<file path="src/rtl/uart_tx_pkg.sv">
// uart_tx_pkg
// Shared definitions for the UART transmit packetizer slice: FSM state
// encoding, frame lengths, default header byte and default watchdog length.
// No ports (package).
package uart_tx_pkg;

  localparam int DATA_W = 8;

  localparam int FRAME_LEN_BASE = 3;  // START, code, value
  localparam int FRAME_LEN_CSUM = 4;  // START, code, value, XOR checksum

  localparam logic [DATA_W-1:0] START_BYTE_DEFAULT = 8'hA5;
  localparam int                TIMEOUT_DEFAULT    = 2048;

  typedef enum logic [1:0] {
    IDLE = 2'd0,
    LOAD = 2'd1,
    WAIT = 2'd2,
    GAP  = 2'd3
  } tx_state_t;

  // XOR of the three payload-bearing bytes of a frame.
  function automatic logic [DATA_W-1:0] frame_xor(input logic [DATA_W-1:0] a,
                                                  input logic [DATA_W-1:0] b,
                                                  input logic [DATA_W-1:0] c);
    frame_xor = a ^ b ^ c;
  endfunction

endpackage

</file>
<file path="src/rtl/uart_tx_req_slot.sv">
// uart_tx_req_slot
// One-deep holding register for packet requests.
// Ports:
//   clock, reset      system clock, synchronous active-high reset
//   req_valid         request offered this cycle
//   req_code/value    request payload
//   free              packetizer has copied the slot this cycle
//   ready             slot empty (request may be accepted)
//   full              slot holds a request
//   code/value        held payload
//   overrun           one-cycle pulse, request offered while slot full
module uart_tx_req_slot
  import uart_tx_pkg::*;
(
  input  logic              clock,
  input  logic              reset,
  input  logic              req_valid,
  input  logic [DATA_W-1:0] req_code,
  input  logic [DATA_W-1:0] req_value,
  input  logic              free,
  output logic              ready,
  output logic              full,
  output logic [DATA_W-1:0] code,
  output logic [DATA_W-1:0] value,
  output logic              overrun
);

  logic full_q;
  logic accept;

  assign ready  = !full_q;
  assign full   = full_q;
  assign accept = req_valid && !full_q;

  // A new capture takes priority over a free landing in the same cycle,
  // so a request is never lost when the two coincide.
  always_ff @(posedge clock) begin
    if (reset) begin
      full_q  <= 1'b0;
      overrun <= 1'b0;
    end else begin
      if (accept)    full_q <= 1'b1;
      else if (free) full_q <= 1'b0;
      overrun <= req_valid && full_q;
    end
  end

  always_ff @(posedge clock) begin
    if (accept) begin
      code  <= req_code;
      value <= req_value;
    end
  end

endmodule

</file>
<file path="src/rtl/uart_tx_packetizer.sv">
// uart_tx_packetizer
// Frames a request (code, value) as START_BYTE, code, value and feeds the
// serial transmitter one byte at a time over the has_data / done handshake.
// Optional feature macro: UART_TX_PACKETIZER_CHECKSUM_EN appends a fourth
// byte equal to the XOR of the first three.
// Ports:
//   clock, reset                 system clock, synchronous active-high reset
//   request_valid/code/value     request input, request_ready = slot empty
//   tx_has_data, tx_data         one-cycle start pulse and held byte
//   tx_is_transmitting, tx_done  transmitter status
//   busy                         packet in flight
//   packet_done, overrun,
//   timeout_error                one-cycle status pulses
module uart_tx_packetizer
  import uart_tx_pkg::*;
#(
  parameter int                TIMEOUT_CYCLES = TIMEOUT_DEFAULT,
  parameter logic [DATA_W-1:0] START_BYTE     = START_BYTE_DEFAULT
) (
  input  logic              clock,
  input  logic              reset,
  input  logic              request_valid,
  input  logic [DATA_W-1:0] request_code,
  input  logic [DATA_W-1:0] request_value,
  output logic              request_ready,
  output logic              tx_has_data,
  output logic [DATA_W-1:0] tx_data,
  input  logic              tx_is_transmitting,
  input  logic              tx_done,
  output logic              busy,
  output logic              packet_done,
  output logic              overrun,
  output logic              timeout_error
);

  localparam int TIMER_W = $clog2(TIMEOUT_CYCLES) + 1;
`ifdef UART_TX_PACKETIZER_CHECKSUM_EN
  localparam int FRAME_LEN = FRAME_LEN_CSUM;
`else
  localparam int FRAME_LEN = FRAME_LEN_BASE;
`endif
  localparam logic [1:0]         LAST_IDX   = 2'(FRAME_LEN - 1);
  localparam logic [TIMER_W-1:0] TIMER_LAST = TIMER_W'(TIMEOUT_CYCLES - 1);

  tx_state_t          state, state_next;
  logic [1:0]         idx, idx_next;
  logic [TIMER_W-1:0] timer, timer_next;
  logic               tx_done_p1;
  logic               done_edge;
  logic               slot_free, slot_full, load_en, pkt_done_next, tmo_next;
  logic [DATA_W-1:0]  slot_code, slot_value;
  logic [DATA_W-1:0]  work_code, work_value;
  logic [DATA_W-1:0]  cur_byte;
  logic               unused_tx_busy;

  // The transmitter's busy flag is not needed: the done edge plus the
  // GAP cycle already guarantee it is idle before the next pulse.
  assign unused_tx_busy = tx_is_transmitting;

  uart_tx_req_slot u_slot (
    .clock     (clock),
    .reset     (reset),
    .req_valid (request_valid),
    .req_code  (request_code),
    .req_value (request_value),
    .free      (slot_free),
    .ready     (request_ready),
    .full      (slot_full),
    .code      (slot_code),
    .value     (slot_value),
    .overrun   (overrun)
  );

  // done may be held high for two cycles; only its rising edge counts.
  assign done_edge = tx_done && !tx_done_p1;
  assign busy      = (state != IDLE);

  always_comb begin
    cur_byte = START_BYTE;
    case (idx)
      2'd1:    cur_byte = work_code;
      2'd2:    cur_byte = work_value;
`ifdef UART_TX_PACKETIZER_CHECKSUM_EN
      2'd3:    cur_byte = frame_xor(START_BYTE, work_code, work_value);
`endif
      default: cur_byte = START_BYTE;
    endcase
  end

  always_comb begin
    state_next    = state;
    idx_next      = idx;
    timer_next    = timer;
    slot_free     = 1'b0;
    load_en       = 1'b0;
    pkt_done_next = 1'b0;
    tmo_next      = 1'b0;
    case (state)
      IDLE: begin
        if (slot_full) begin
          slot_free  = 1'b1;
          state_next = LOAD;
        end
      end
      LOAD: begin
        load_en    = 1'b1;
        timer_next = '0;
        state_next = WAIT;
      end
      WAIT: begin
        timer_next = timer + TIMER_W'(1);
        // A done edge landing on the last watchdog cycle still completes.
        if (done_edge) begin
          state_next = GAP;
        end else if (timer == TIMER_LAST) begin
          tmo_next   = 1'b1;
          idx_next   = 2'd0;
          state_next = IDLE;
        end
      end
      GAP: begin
        if (idx == LAST_IDX) begin
          pkt_done_next = 1'b1;
          idx_next      = 2'd0;
          state_next    = IDLE;
        end else begin
          idx_next   = idx + 2'd1;
          state_next = LOAD;
        end
      end
      default: state_next = IDLE;
    endcase
  end

  always_ff @(posedge clock) begin
    if (reset) begin
      state         <= IDLE;
      idx           <= 2'd0;
      timer         <= '0;
      tx_done_p1    <= 1'b0;
      tx_has_data   <= 1'b0;
      tx_data       <= '0;
      packet_done   <= 1'b0;
      timeout_error <= 1'b0;
    end else begin
      state         <= state_next;
      idx           <= idx_next;
      timer         <= timer_next;
      tx_done_p1    <= tx_done;
      tx_has_data   <= load_en;
      packet_done   <= pkt_done_next;
      timeout_error <= tmo_next;
      if (load_en) tx_data <= cur_byte;
    end
  end

  always_ff @(posedge clock) begin
    if (slot_free) begin
      work_code  <= slot_code;
      work_value <= slot_value;
    end
  end

endmodule

</file>
<file path="config.mk">
export PLATFORM = ihp-sg13g2
export DESIGN_NAME = uart_tx_packetizer
export DESIGN_NICKNAME = d
export VERILOG_FILES = /design/src/rtl/uart_tx_pkg.sv /design/src/rtl/uart_tx_req_slot.sv /design/src/rtl/uart_tx_packetizer.sv
export SDC_FILE = /design/constraint.sdc
export NUM_CORES = 1
export LEC_CHECK = 0
export ABC_AREA = 0
export ABC_CLOCK_PERIOD_IN_PS = 2450
export BUFFER_PORTS_ARGS = -buffer_cell sg13g2_buf_2
export CORE_ASPECT_RATIO = 1.25
export CORE_MARGIN = 35
export CORE_UTILIZATION = 30
export DETAILED_ROUTE_END_ITERATION = 7
export GPL_TIMING_DRIVEN = 0
export HOLD_SLACK_MARGIN = 0.15
export PLACE_DENSITY_LB_ADDON = 0.08
export SETUP_SLACK_MARGIN = 0.05
export SLEW_MARGIN = 0
export SYNTH_ARGS = -nofsm -noshare
export SYNTH_HDL_FRONTEND = slang
export SYNTH_SLANG_ARGS = --single-unit
</file>
<file path="constraint.sdc">
create_clock -name clock -period 2.45 [get_ports clock]
set_input_delay 0.49 -clock clock [delete_from_list [all_inputs] [get_ports clock]]
set_output_delay 0.49 -clock clock [all_outputs]
set_load 0.02 [all_outputs]
</file>
# Yosys cells after proc, flatten, opt, wreduce, memory -nomap -nowiden
# Index checks and enable logic that the tools add are counted.
# W data, S select, Z words.
[op_classes]
n_reduce_logical = 14
n_eq_ne = 10
muxes = 17
n_bitwise = 2
add_sub_neg = 2
[op_table]
columns = ["op", "count"]
rows = [
  ["$pmux W12 S2", 1],
  ["$pmux W8 S2", 1],
  ["$add A12 B1 Y12 const B", 1],
  ["$eq A12 B11 Y1 const B", 1],
  ["$mux W2", 5],
  ["$mux W1", 8],
  ["$pmux W2 S4", 1],
  ["$reduce_bool A2 Y1", 4],
  ["$eq A2 B2 Y1 const B", 3],
  ["$eq A2 B1 Y1 const B", 2],
  ["$ne A2 B2 Y1 const B", 2],
  ["$pmux W2 S2", 1],
  ["$logic_and A1 B1 Y1", 3],
  ["$ne A3 B3 Y1 const B", 1],
  ["$reduce_and A3 Y1", 1],
  ["$reduce_or A3 Y1", 1],
  ["$add A2 B1 Y2 const B", 1],
  ["$logic_not A1 Y1", 2],
  ["$logic_not A2 Y1", 1],
  ["$ne A2 B1 Y1 const B", 1],
  ["$not A1 Y1", 2],
  ["$reduce_and A2 Y1", 1],
  ["$reduce_or A2 Y1", 1],
]
[totals]
regBits = 62
elab_cells = 59
output_inout_bits = 14
inputBits = 21

# Longest topological paths before layout
# Gate-level depths: netlist of the first run.
[depth]
depth_word = 4
ltp_mapped = 7
ltp_nobuf = 4

# Modules after synthesis
# From an unflattened synthesis of the first run, not the netlist that was laid out.
[unflattened]
cells_unflattened = 254
hier_area_um2 = 5156.4
[modules_own_cells]
columns = ["module", "area_per_inst_um2", "instances", "cells_each", "seq_area_each_um2"]
rows = [
  ["uart_tx_packetizer", 3839.1, 1, 210, 2155.5],
  ["uart_tx_req_slot", 1317.3, 1, 44, 881.8],
]

# Least setup slack after synthesis of the first run
# OpenSTA, ideal clock, no wires.
[synth_timing]
kind = "input -> register"
start = "input request_valid"
end = "register u_slot.code[0]"
stages = 4
t_arrival_ps = 1096
setup_slack_ps = 1232
setup_time_ps = 122
path_buffers = 1
t_required_ps = 2328
cell_sequence = "inv_1 nor2_2 buf_1 mux2_1"
[synth_via]
elab_chain_cells = 1
[synth_lines]
columns = ["item", "line_no", "rtl"]
rows = [
  ["start: declaration", "uart_tx_packetizer.sv:22", "input logic request_valid,"],
  ["$logic_and A1 B1 Y1", "uart_tx_req_slot.sv:33", "assign accept = req_valid && !full_q;"],
  ["end signal: assignment", "uart_tx_req_slot.sv:50", "code <= req_code;"],
  ["end: declaration", "uart_tx_req_slot.sv:23", "output logic [DATA_W-1:0] code,"],
]
# Every way passes these cells.
# A chain may end at the register's enable or synchronous reset.

# Final worst setup path of the first run
[layout_timing]
start = "register state[1]"
end = "register work_code[5]"
[layout_via]
elab_chain_cells = 2
[layout_lines]
columns = ["item", "line_no", "rtl"]
rows = [
  ["start: declaration", "uart_tx_packetizer.sv:45", "tx_state_t state, state_next;"],
  ["start signal: assignment", "uart_tx_packetizer.sv:146", "state <= state_next;"],
  ["$logic_not A2 Y1", "uart_tx_packetizer.sv:98", "case (state)"],
  ["$mux W1", "uart_tx_packetizer.sv:98", ""],
  ["end signal: assignment", "uart_tx_packetizer.sv:159", "work_code <= slot_code;"],
  ["end: declaration", "uart_tx_packetizer.sv:52", "logic [DATA_W-1:0] work_code, work_value;"],
]
# Every way passes these cells.

==> results of run 1 <==
[layout by cell type, fill, tap and decap left out, drive strengths merged]
cell and n:
or2 5, or3 1, a21oi 14, buf 76
nand3 12, dfrbpq 62, and4 1, o21ai 4
nor4 2, nor2b 6, nand2 8, nand4 3
tiehi 62, inv 16, and2 2, a221oi 8
mux2 37, a21o 5, nor3 11, nor2 19
nand2b 12, nand3b 4
[cell usage after synthesis (2+ instances only)]
cell and n:
buf_4 2, and2_1 2, nand2_1 8, nand3_1 12
a21o_1 5, nor3_1 10, nand2b_1 11, nand3b_1 4
a21oi_1 14, nor2b_1 6, mux2_1 37, nor2_1 18
nand4_1 3, nor4_1 2, buf_1 10, inv_1 14
a221oi_1 8, o21ai_1 4, or2_1 5, dfrbpq_1 62
[state kept, by name, indices dropped and copies added, names as in the netlist]
register        count
u_slot.value        8
tx_done_p1          1
packet_done         1
tx_has_data         1
u_slot.full         1
u_slot.code         8
state               2
tx_data             8
work_value          8
u_slot.overrun      1
timeout_error       1
work_code           8
idx                 2
timer              12
[kinds of logic after synthesis]
family                 share of synthesized area [%]
muxes                                           13.3
other                                          0.144
DFF                                             60.2
buffers and inverters                           4.17
AOI/OAI and AO/OA                               6.79
and+or+nand+nor                                 15.5
[worst reg2reg max path, stage by stage (launching register included)]
cell	delay (ns)
dfrbpq_1	0.17
buf_2	0.07
buf_1	0.14
or2_1	0.16
or2_1	0.10
buf_4	0.10
buf_1	0.22
buf_4	0.17
buf_1	0.22
mux2_1	0.21
[cell type report]
cell class / instances / share of cell area, %
Multi-Input combinational cell: 154 / 27.0
Clock inverter: 2 / 0.164
Buffer: 14 / 2.02
Clock buffer: 17 / 11.3
Tie cell: 62 / 6.78
Timing Repair Buffer: 45 / 5.80
Inverter: 14 / 1.15
Sequential cell: 62 / 45.8
[worst paths after layout]
check / to / slack (ns) / depth (start not counted) / start
setup / recovery: work_code[5]$_DFFE_PP_ / 0.78 / 9 / state[1]$_SDFFE_PP0P_
hold / removal: tx_data[5]$_SDFFE_PP0P_ / 0.31 / 2 / tx_data[5]$_SDFFE_PP0P_
setup reg to reg: work_code[5]$_DFFE_PP_ / 0.78 / 9 / state[1]$_SDFFE_PP0P_
hold reg to reg: tx_data[5]$_SDFFE_PP0P_ / 0.31 / 2 / tx_data[5]$_SDFFE_PP0P_
[power by group through the flow]
stage / registers (mW) / logic (mW) / clock network, mW
final: 1.66 / 0.259 / 1.35
after global placement: 1.67 / 0.253 / 0
after floorplan: 1.66 / 0.185 / 0
after global routing: 1.68 / 0.289 / 1.42
after CTS: 1.66 / 0.264 / 1.38
after detailed placement: 1.68 / 0.263 / 0
[stage by stage]
step,setup WS (ns),instances,hold slack [ns],util (%),power [mW]
after CTS,0.691,370,0.306,41.0,3.31
after global routing,0.638,370,0.322,41.0,3.39
after global placement,0.947,338,0.294,35.7,1.93
final,0.782,370,0.307,41.0,3.26
after detailed placement,0.712,351,0.298,36.3,1.94
after floorplan,1.23,306,0.297,-,1.84
[routing by layer]
metal,track usage [%],wire length [um],part of all wire [%],up-vias
Metal4,0,11,0.12,0
Metal5,0,0,0,-
Metal1,-,-,-,1095
Metal2,8.98,5570,59,798
Metal3,5.17,3930,41,4
==> qor.csv, run 1 <==
stage,metric,value,unit
setup_path,arrival,1.85,ns
detailed_routing,drt_wl_total,9520,um
setup_path,critical_path_buf_inv_count,6,
detailed_routing,drc,0,
detailed_routing,vias,1897,
power_and_ir_drop,p_switching,0.545,mW
detailed_routing,drtIter0Drc,67,
logic_synthesis,syn_area,5050,um2
layout,final_cell_area,6640,um2
timing,maxSlewViolCount,0,
power_and_ir_drop,p_per_area,492,nW/um2
timing,worst_slew_pin_slew,0.367,ns
detailed_routing,first_pass_iters,4,
power_and_ir_drop,ir_drop,3150,uV
clock_tree,cts_made_buffers,17,
outcome,status,finished with violations,
global_route,grt_pass1_wl,14200,um
floorplan,initial_core_util,31.2,%
clock_tree,cts_root_buf,buf_8,
logic_synthesis,synthDistinctLibCells,28,
global_route,grt_pass1_vias,2025,
logic_synthesis,ys_top_cells_by_area,"dfrbpq_1, mux2_1, nor2_1",
timing,fmax,599,MHz
global_route,grt_max_degree,17,
timing,rsz0062_at_grt,no,
placed_design,place.gp.congestion,0.482,
layout,multi_input_area,1790,um2
clock_tree,cts_tree,built,
power_and_ir_drop,pwr-share-seq,50.8,%
layout,area_delta_synth_final,31.4,%
clock_tree,htreeDepth,4,
floorplan,core,16200,um2
logic_synthesis,syn_avg_cell_area,20.6,um2
setup_path,cp.required,2.63,ns
global_route,grt.overflow.total,0,
clock_tree,cts_setup_buffers,0,
layout,final.fill_count,1001,
logic_synthesis,ys_ff_latch,62,
power_and_ir_drop,switching_share,16.7,%
setup_path,path_class,reg -> reg,
timing,fin_worst_skew,0.0104,ns
setup_path,critPathTopFamily,buffers and inverters,
logic_synthesis,yosys_most_used_dff,dfrbpq_1,
power_and_ir_drop,p_leak,635,nW
setup_path,crit_chain,buf_2 > buf_1 > or2_1 > or2_1 > buf_4 > buf_1 > buf_4 > buf_1 > mux2_1,
logic_synthesis,yosys.area.top_type,dfrbpq_1,
timing,fin_crit,1.67,ns
detailed_routing,drt.antenna.violating_nets,0,
clock_tree,cts.clk_slew.worst_paths,0.03,ns
logic_synthesis,yosysWarnings,1,
placed_design,dpl.hpwl,7370,um
layout,nets,391,
setup_path,crit_path_frequent_cell,buf_1,
clock_tree,cts_resized,0,
timing,setup_viol,0,
timing,period_share,68.1,%
detailed_routing,via_per_inst,5.13,
logic_synthesis,synth.top_cell.area_share,60.2,%
placed_design,portBuffers,32,
layout,layout-drive-gt1-share,15.1,%
global_route,antenna_found_initial,0,
floorplan,die_w,186,um
timing,hold_viol,0,
placed_design,postPlaceCellArea,5880,um2
setup_path,worstSetupEndpointType,flip-flop,
timing,relSlewSlack,85.4,%
setup_path,cpPeakStageDelay,0.22,ns
logic_synthesis,synth_cells,245,
floorplan,die_h,215,um
power_and_ir_drop,power_frac_clock,41.3,%
logic_synthesis,yosysSeqAreaShare,60.2,%
power_and_ir_drop,comb_power_share,7.9,%
clock_tree,ctsLongestPathBuffers,2,
layout,num_antenna_cells,0,
clock_tree,hold_buffers,0,
clock_tree,clkSinkCount,62,
floorplan,rows,37,
floorplan,ios,35,
floorplan,die_area,40000,um2
layout,regArea,3040,um2
run,max_cap_violations,0,
setup_path,cp_slowest_cell,buf_1,
global_route,grt_use_total,3.44,%
setup_path,path_max_fanout,8,
floorplan,nWellTaps,0,
detailed_routing,routedWlPerCell,25.7,um
outcome,violations,fanout limit,
timing,tns,0,ns
hold_path,hold_class,reg -> reg,
timing,drv_fanout,1,
clock_tree,insertion_delay,0.30,ns
power_and_ir_drop,internal_power,2.72,mW
setup_path,crit_path_start_kind,flip-flop,
(Power assumes the default switching activity.)
==> run 2: changes to the inputs <==
Settings changed: ABC_CLOCK_PERIOD_IN_PS 2450 to 1400.
Clock period 2.45 ns to 1.4 ns, I/O delays scaled along.
==> run 2 against run 1 <==
  * The flow still finishes with violations (fanout limit)
  * First-iteration DRC count down 13%
  * Worst hold slack worse by 0.13 ns
  * Clock power grew 74%
  * Routed wire length increased by 0.32%
  * Global-route usage barely moved
  * Non-clock buffer count up 14
  * Via count increased by 1.8%
  * Total power is 76% higher
  * Critical path type unchanged
  * Largest cell class unchanged
  * Highest routed layer unchanged
==> qor.csv, run 2 (synthesized netlist as in run 1, its figures left out) <==
stage,metric,value,unit
setup_path,cpPeakStageDelay,0.18,ns
hold_path,whs_path_depth,2,
floorplan,ios,35,
outcome,status,finished with violations,
global_route,grt.overflow.total,0,
setup_path,crit_path_frequent_cell,buf_4,
power_and_ir_drop,switching_share,16.7,%
power_and_ir_drop,comb_power_share,8.5,%
global_route,grtUsagemetal2,8.97,%
floorplan,rows,37,
detailed_routing,drt.antenna.violating_nets,0,
power_and_ir_drop,pwr-share-seq,50.5,%
hold_path,min_from,request_code[5],
timing,hold_viol,0,
clock_tree,cts_root_buf,buf_8,
timing,fmax,795,MHz
layout,layout-drive-gt1-share,15.6,%
setup_path,arrival,1.44,ns
global_route,grt_max_degree,17,
placed_design,portBuffers,32,
hold_path,holdPathEnd,u_slot.code[5]$_DFFE_PP_,
layout,num_antenna_cells,0,
global_route,grt_util_metal4,0,%
clock_tree,cts_tree,built,
global_route,gr-usage-metal3,5.20,%
placed_design,postPlaceCellArea,5880,um2
detailed_routing,drtIter0Drc,58,
hold_path,hold_class,in -> reg,
setup_path,cp_slowest_cell,dfrbpq_1,
setup_path,crit_path_start_kind,flip-flop,
layout,largest-register,timer,
clock_tree,htreeDepth,4,
floorplan,die_w,186,um
detailed_routing,drt_wl_total,9550,um
power_and_ir_drop,p_leak,625,nW
detailed_routing,routedWlPerCell,24.9,um
timing,holdWs,0.179,ns
floorplan,nWellTaps,0,
setup_path,timing.rr.start,state[0]$_SDFFE_PP0P_,
floorplan,die_area,40000,um2
global_route,grt_busiest_layer,Metal2,
global_route,antenna_found_initial,0,
placed_design,dpl.hpwl,7370,um
global_route,grt_pass1_vias,2035,
floorplan,die_h,215,um
clock_tree,clkSinkCount,62,
setup_path,path_max_fanout,8,
detailed_routing,via_per_inst,5.03,
layout,final_cell_mix,"dfrbpq_1, tiehi, mux2_1, buf_2, buf_1",
timing,period_share,89.8,%
timing,relSlewSlack,85.7,%
run,max_cap_violations,0,
detailed_routing,vias,1931,
clock_tree,cts.clk_slew.worst_paths,0.03,ns
global_route,grt_pass1_wl,14300,um
timing,tns,0,ns
placed_design,place.gp.congestion,0.482,
setup_path,reg2regPathDepth,9,
setup_path,cp.required,1.58,ns
layout,largest_register_ff_count,12,
clock_tree,insertion_delay,0.30,ns
layout,nets,405,
setup_path,reg2reg_slack,0.14,ns
setup_path,r2r-end,work_code[5]$_DFFE_PP_,
clock_tree,ctsLongestPathBuffers,2,
timing,worst_slew_pin_slew,0.359,ns
timing,maxSlewViolCount,0,
power_and_ir_drop,internal_power,4.78,mW
timing,setup_viol,0,
detailed_routing,drc,0,
power_and_ir_drop,power_frac_clock,41.0,%
timing,drv_fanout,1,
setup_path,worstSetupEndpointType,flip-flop,
detailed_routing,first_pass_iters,4,
power_and_ir_drop,ir_drop,6110,uV
layout,area_delta_synth_final,36.3,%
clock_tree,cts_made_buffers,17,
power_and_ir_drop,p_per_area,834,nW/um2
setup_path,crit_chain,buf_8 > buf_2 > or2_1 > or2_1 > buf_4 > buf_8 > buf_4 > buf_4 > mux2_1,
global_route,grt_use_total,3.44,%
outcome,violations,fanout limit,
timing,fin_crit,1.26,ns
floorplan,core,16200,um2
timing,rsz0062_at_grt,no,
power_and_ir_drop,p_switching,0.957,mW
setup_path,startpoint,state[0]$_SDFFE_PP0P_,
timing,fin_worst_skew,0.0104,ns
setup_path,path_class,reg -> reg,
layout,final_cell_area,6880,um2
floorplan,initial_core_util,31.2,%
[run 2: cell types whose count changed in the layout (fill, tap and decap cells not counted)]
cell | previous run | this run
buf_8 | 2 | 3
buf_4 | 2 | 3
buf_1 | 23 | 20
dlygate4sd3_1 | 0 | 13
buf_2 | 33 | 35
[run 2: layout make-up]
cell class	count	area [um2]
Clock inverter	2	10.9
Fill cell	987	9300
Inverter	14	76.2
Tie cell	62	450
Sequential cell	62	3040
Buffer	14	134
Timing Repair Buffer	59	631
Clock buffer	17	749
Multi-Input combinational cell	154	1790
[run 2: stage by stage]
step / cells / worst slack (ns) / power, mW / util (%)
after floorplan: 306 / 0.387 / 3.22 / -
after global placement: 338 / 0.107 / 3.37 / 35.7
after detailed placement: 351 / -0.338 / 3.39 / 36.3
after CTS: 372 / 0.0954 / 5.80 / 41.3
after global routing: 384 / 0.0584 / 5.96 / 42.5
final: 384 / 0.143 / 5.74 / 42.5
[run 2: worst max-delay path by stage]
stage               slack [ns]  cells past startpoint                  endpoint
finish                    0.14                      9    work_code[5]$_DFFE_PP_
global route              0.06                      4  u_slot.code[0]$_DFFE_PP_
CTS                        0.1                      9    work_code[5]$_DFFE_PP_
detailed placement       -0.34                      9    work_code[5]$_DFFE_PP_
global placement          0.11                      5  u_slot.code[0]$_DFFE_PP_
floorplan                 0.39                      4    timer[11]$_SDFFE_PP0P_
[run 2: per-layer routing]
| metal | wire length [um] | vias up |
|---|---|---|
| Metal1 | - | 1121 |
| Metal3 | 3940 | 4 |
| Metal2 | 5600 | 806 |
| Metal5 | 0 | - |
| Metal4 | 11 | 0 |
[run 2: power groups by stage]
stage	clock network, mW	logic (mW)	registers, mW
final	2.35	0.486	2.90
after global routing	2.49	0.540	2.93
after global placement	0	0.443	2.93
after CTS	2.41	0.475	2.91
after floorplan	0	0.323	2.90
after detailed placement	0	0.460	2.93
[run 2: critical path: cells and delay by family, from the launching register on]
| kind | cells | cell delay (ns) |
|---|---|---|
| buffers and inverters | 6 | 0.59 |
| AND/OR/NAND/NOR | 2 | 0.21 |
| flip-flops | 1 | 0.18 |
| multiplexers | 1 | 0.17 |
[run 2: timing repair]
| item | in CTS | in global routing |
|---|---|---|
| hold endpoints to repair | 1 | 12 |
| resized for setup | 7 | 0 |
| setup buffers | 1 | 0 |
| setup endpoints to repair | 10 | 0 |
| hold buffers | 1 | 12 |
==> run 3: changes to the inputs <==
Settings changed: BUFFER_PORTS_ARGS -buffer_cell sg13g2_buf_2 to -buffer_cell sg13g2_buf_4, SLEW_MARGIN 0 to not set.
==> run 3 against run 2 <==
  * The run still ends with fanout limit unresolved
  * Clock power hardly changed
  * Die area stayed put
  * Routed wire length is 2.0% lower
  * Worst hold slack worse by 0.0037 ns
  * Critical endpoint is now work_code[1]$_DFFE_PP_
  * Largest cell class unchanged
  * Highest routed layer unchanged
==> qor.csv, run 3 (synthesized netlist as in run 1, its figures left out) <==
stage,metric,value,unit
timing,rsz0062_at_grt,no,
hold_path,hold_class,in -> reg,
global_route,grt_pass1_wl,14100,um
clock_tree,cts.clk_slew.worst_paths,0.03,ns
floorplan,die_w,186,um
global_route,antenna_found_initial,0,
setup_path,path_class,reg -> reg,
detailed_routing,via_per_inst,5.16,
clock_tree,clkSinkCount,62,
timing,hold_viol,0,
power_and_ir_drop,p_per_area,837,nW/um2
floorplan,rows,37,
layout,final_cell_mix,"dfrbpq_1, tiehi, mux2_1, buf_4, buf_1",
setup_path,crit_path_frequent_cell,buf_4,
floorplan,die_h,215,um
setup_path,crit_chain,buf_8 > buf_4 > or2_1 > or2_1 > buf_4 > buf_4 > buf_4 > buf_8 > mux2_1,
detailed_routing,drt.antenna.violating_nets,0,
timing,setup_ws,0.155,ns
setup_path,reg2reg_slack,0.16,ns
setup_path,path_max_fanout,8,
layout,largest_register_ff_count,12,
clock_tree,cts_tree,built,
setup_path,worstSetupEndpointType,flip-flop,
floorplan,ios,35,
detailed_routing,drtIter0Drc,50,
power_and_ir_drop,p_leak,631,nW
clock_tree,cts_root_buf,buf_8,
global_route,grt_use_total,3.37,%
placed_design,place.gp.congestion,0.484,
layout,final.fill_count,964,
floorplan,die_area,40000,um2
power_and_ir_drop,power,5.76,mW
setup_path,arrival,1.42,ns
setup_path,cp_slowest_cell,dfrbpq_1,
placed_design,dpl.hpwl,7180,um
timing,fin_crit,1.24,ns
detailed_routing,first_pass_iters,4,
timing,relSlewSlack,84.9,%
layout,post-route-util,42.5,%
timing,setup_viol,0,
global_route,grt.overflow.total,0,
layout,nets,393,
layout,final_cell_area,6880,um2
outcome,violations,fanout limit,
timing,fmax,804,MHz
clock_tree,insertion_delay,0.30,ns
timing,worst_slew_pin_slew,0.379,ns
floorplan,core,16200,um2
placed_design,pre_cts_slack,-0.334,ns
layout,regArea,3040,um2
floorplan,nWellTaps,0,
detailed_routing,drc,0,
placed_design,postPlaceCellArea,6050,um2
layout,largest-register,timer,
setup_path,cp.required,1.57,ns
detailed_routing,vias,1920,
layout,layout-drive-gt1-share,16.1,%
layout,multi_input_area,1790,um2
outcome,status,finished with violations,
clock_tree,cts_made_buffers,17,
placed_design,portBuffers,32,
timing,period_share,88.9,%
power_and_ir_drop,ir_drop,6000,uV
run,max_cap_violations,0,
detailed_routing,drt_wl_total,9360,um
global_route,grt_pass1_vias,2046,
layout,area_delta_synth_final,36.3,%
global_route,grt_max_degree,17,
setup_path,cpPeakStageDelay,0.18,ns
floorplan,initial_core_util,31.2,%
timing,drv_fanout,1,
clock_tree,ctsLongestPathBuffers,2,
clock_tree,htreeDepth,4,
timing,fin_worst_skew,0.00844,ns
layout,num_antenna_cells,0,
detailed_routing,routedWlPerCell,25.1,um
setup_path,crit_path_start_kind,flip-flop,
timing,maxSlewViolCount,0,
run 3: cell types whose count changed in the layout (fill, tap and decap cells not counted), sizes merged:
cell         change
dlygate4sd3     -12
run 3: power by group:
group	internal, mW	switching, mW
clock	1.71	0.650
sequential	2.80	0.106
combinational	0.290	0.206
run 3: what timing repair did:
action	4_1_cts	5_1_grt
hold buffers	1	0
endpoints found under the hold margin	1	0
setup buffers	1	1
resized for setup	6	4
setup endpoints to repair	10	7
pin swaps	1	1
run 3: routing by layer:
| metal | track usage (%) | wire, um |
|---|---|---|
| Metal2 | 8.46 | 5210 |
| Metal3 | 5.35 | 4000 |
| Metal4 | 0 | 146 |
| Metal5 | 0 | 0 |
run 3: area by class of cell:
| cell class | count | share of cell area [%] |
|---|---|---|
| Timing Repair Buffer | 47 | 9.15 |
| Tie cell | 62 | 6.54 |
| Clock buffer | 17 | 10.9 |
| Buffer | 14 | 1.95 |
| Clock inverter | 2 | 0.158 |
| Multi-Input combinational cell | 154 | 26.1 |
| Sequential cell | 62 | 44.1 |
| Inverter | 14 | 1.11 |
run 3: path summary, 6_finish.rpt:
check / start / to / cells after the start
worst max-delay path: state[0]$_SDFFE_PP0P_ / work_code[1]$_DFFE_PP_ / 9
worst min register to register: u_slot.code[7]$_DFFE_PP_ / work_code[7]$_DFFE_PP_ / 1
worst min-delay path: request_valid / u_slot.overrun$_SDFF_PP0_ / 3
worst max register to register: state[0]$_SDFFE_PP0P_ / work_code[1]$_DFFE_PP_ / 9
run 3: critical path: cells and delay by family (launching register included):
| kind | cells | cell delay, ns |
|---|---|---|
| buffers and inverters | 6 | 0.60 |
| DFF | 1 | 0.18 |
| muxes | 1 | 0.16 |
| and+or+nand+nor | 2 | 0.19 |
run 3: stage by stage:
| stage | hold slack, ns | std cells | TNS, ns |
|---|---|---|---|
| detailed placement | 0.304 | 351 | -2.83 |
| CTS | 0.161 | 372 | 0 |
| finish | 0.175 | 372 | 0 |
| global placement | 0.299 | 338 | 0 |
| global route | 0.159 | 372 | 0 |
| floorplan | 0.297 | 306 | 0 |
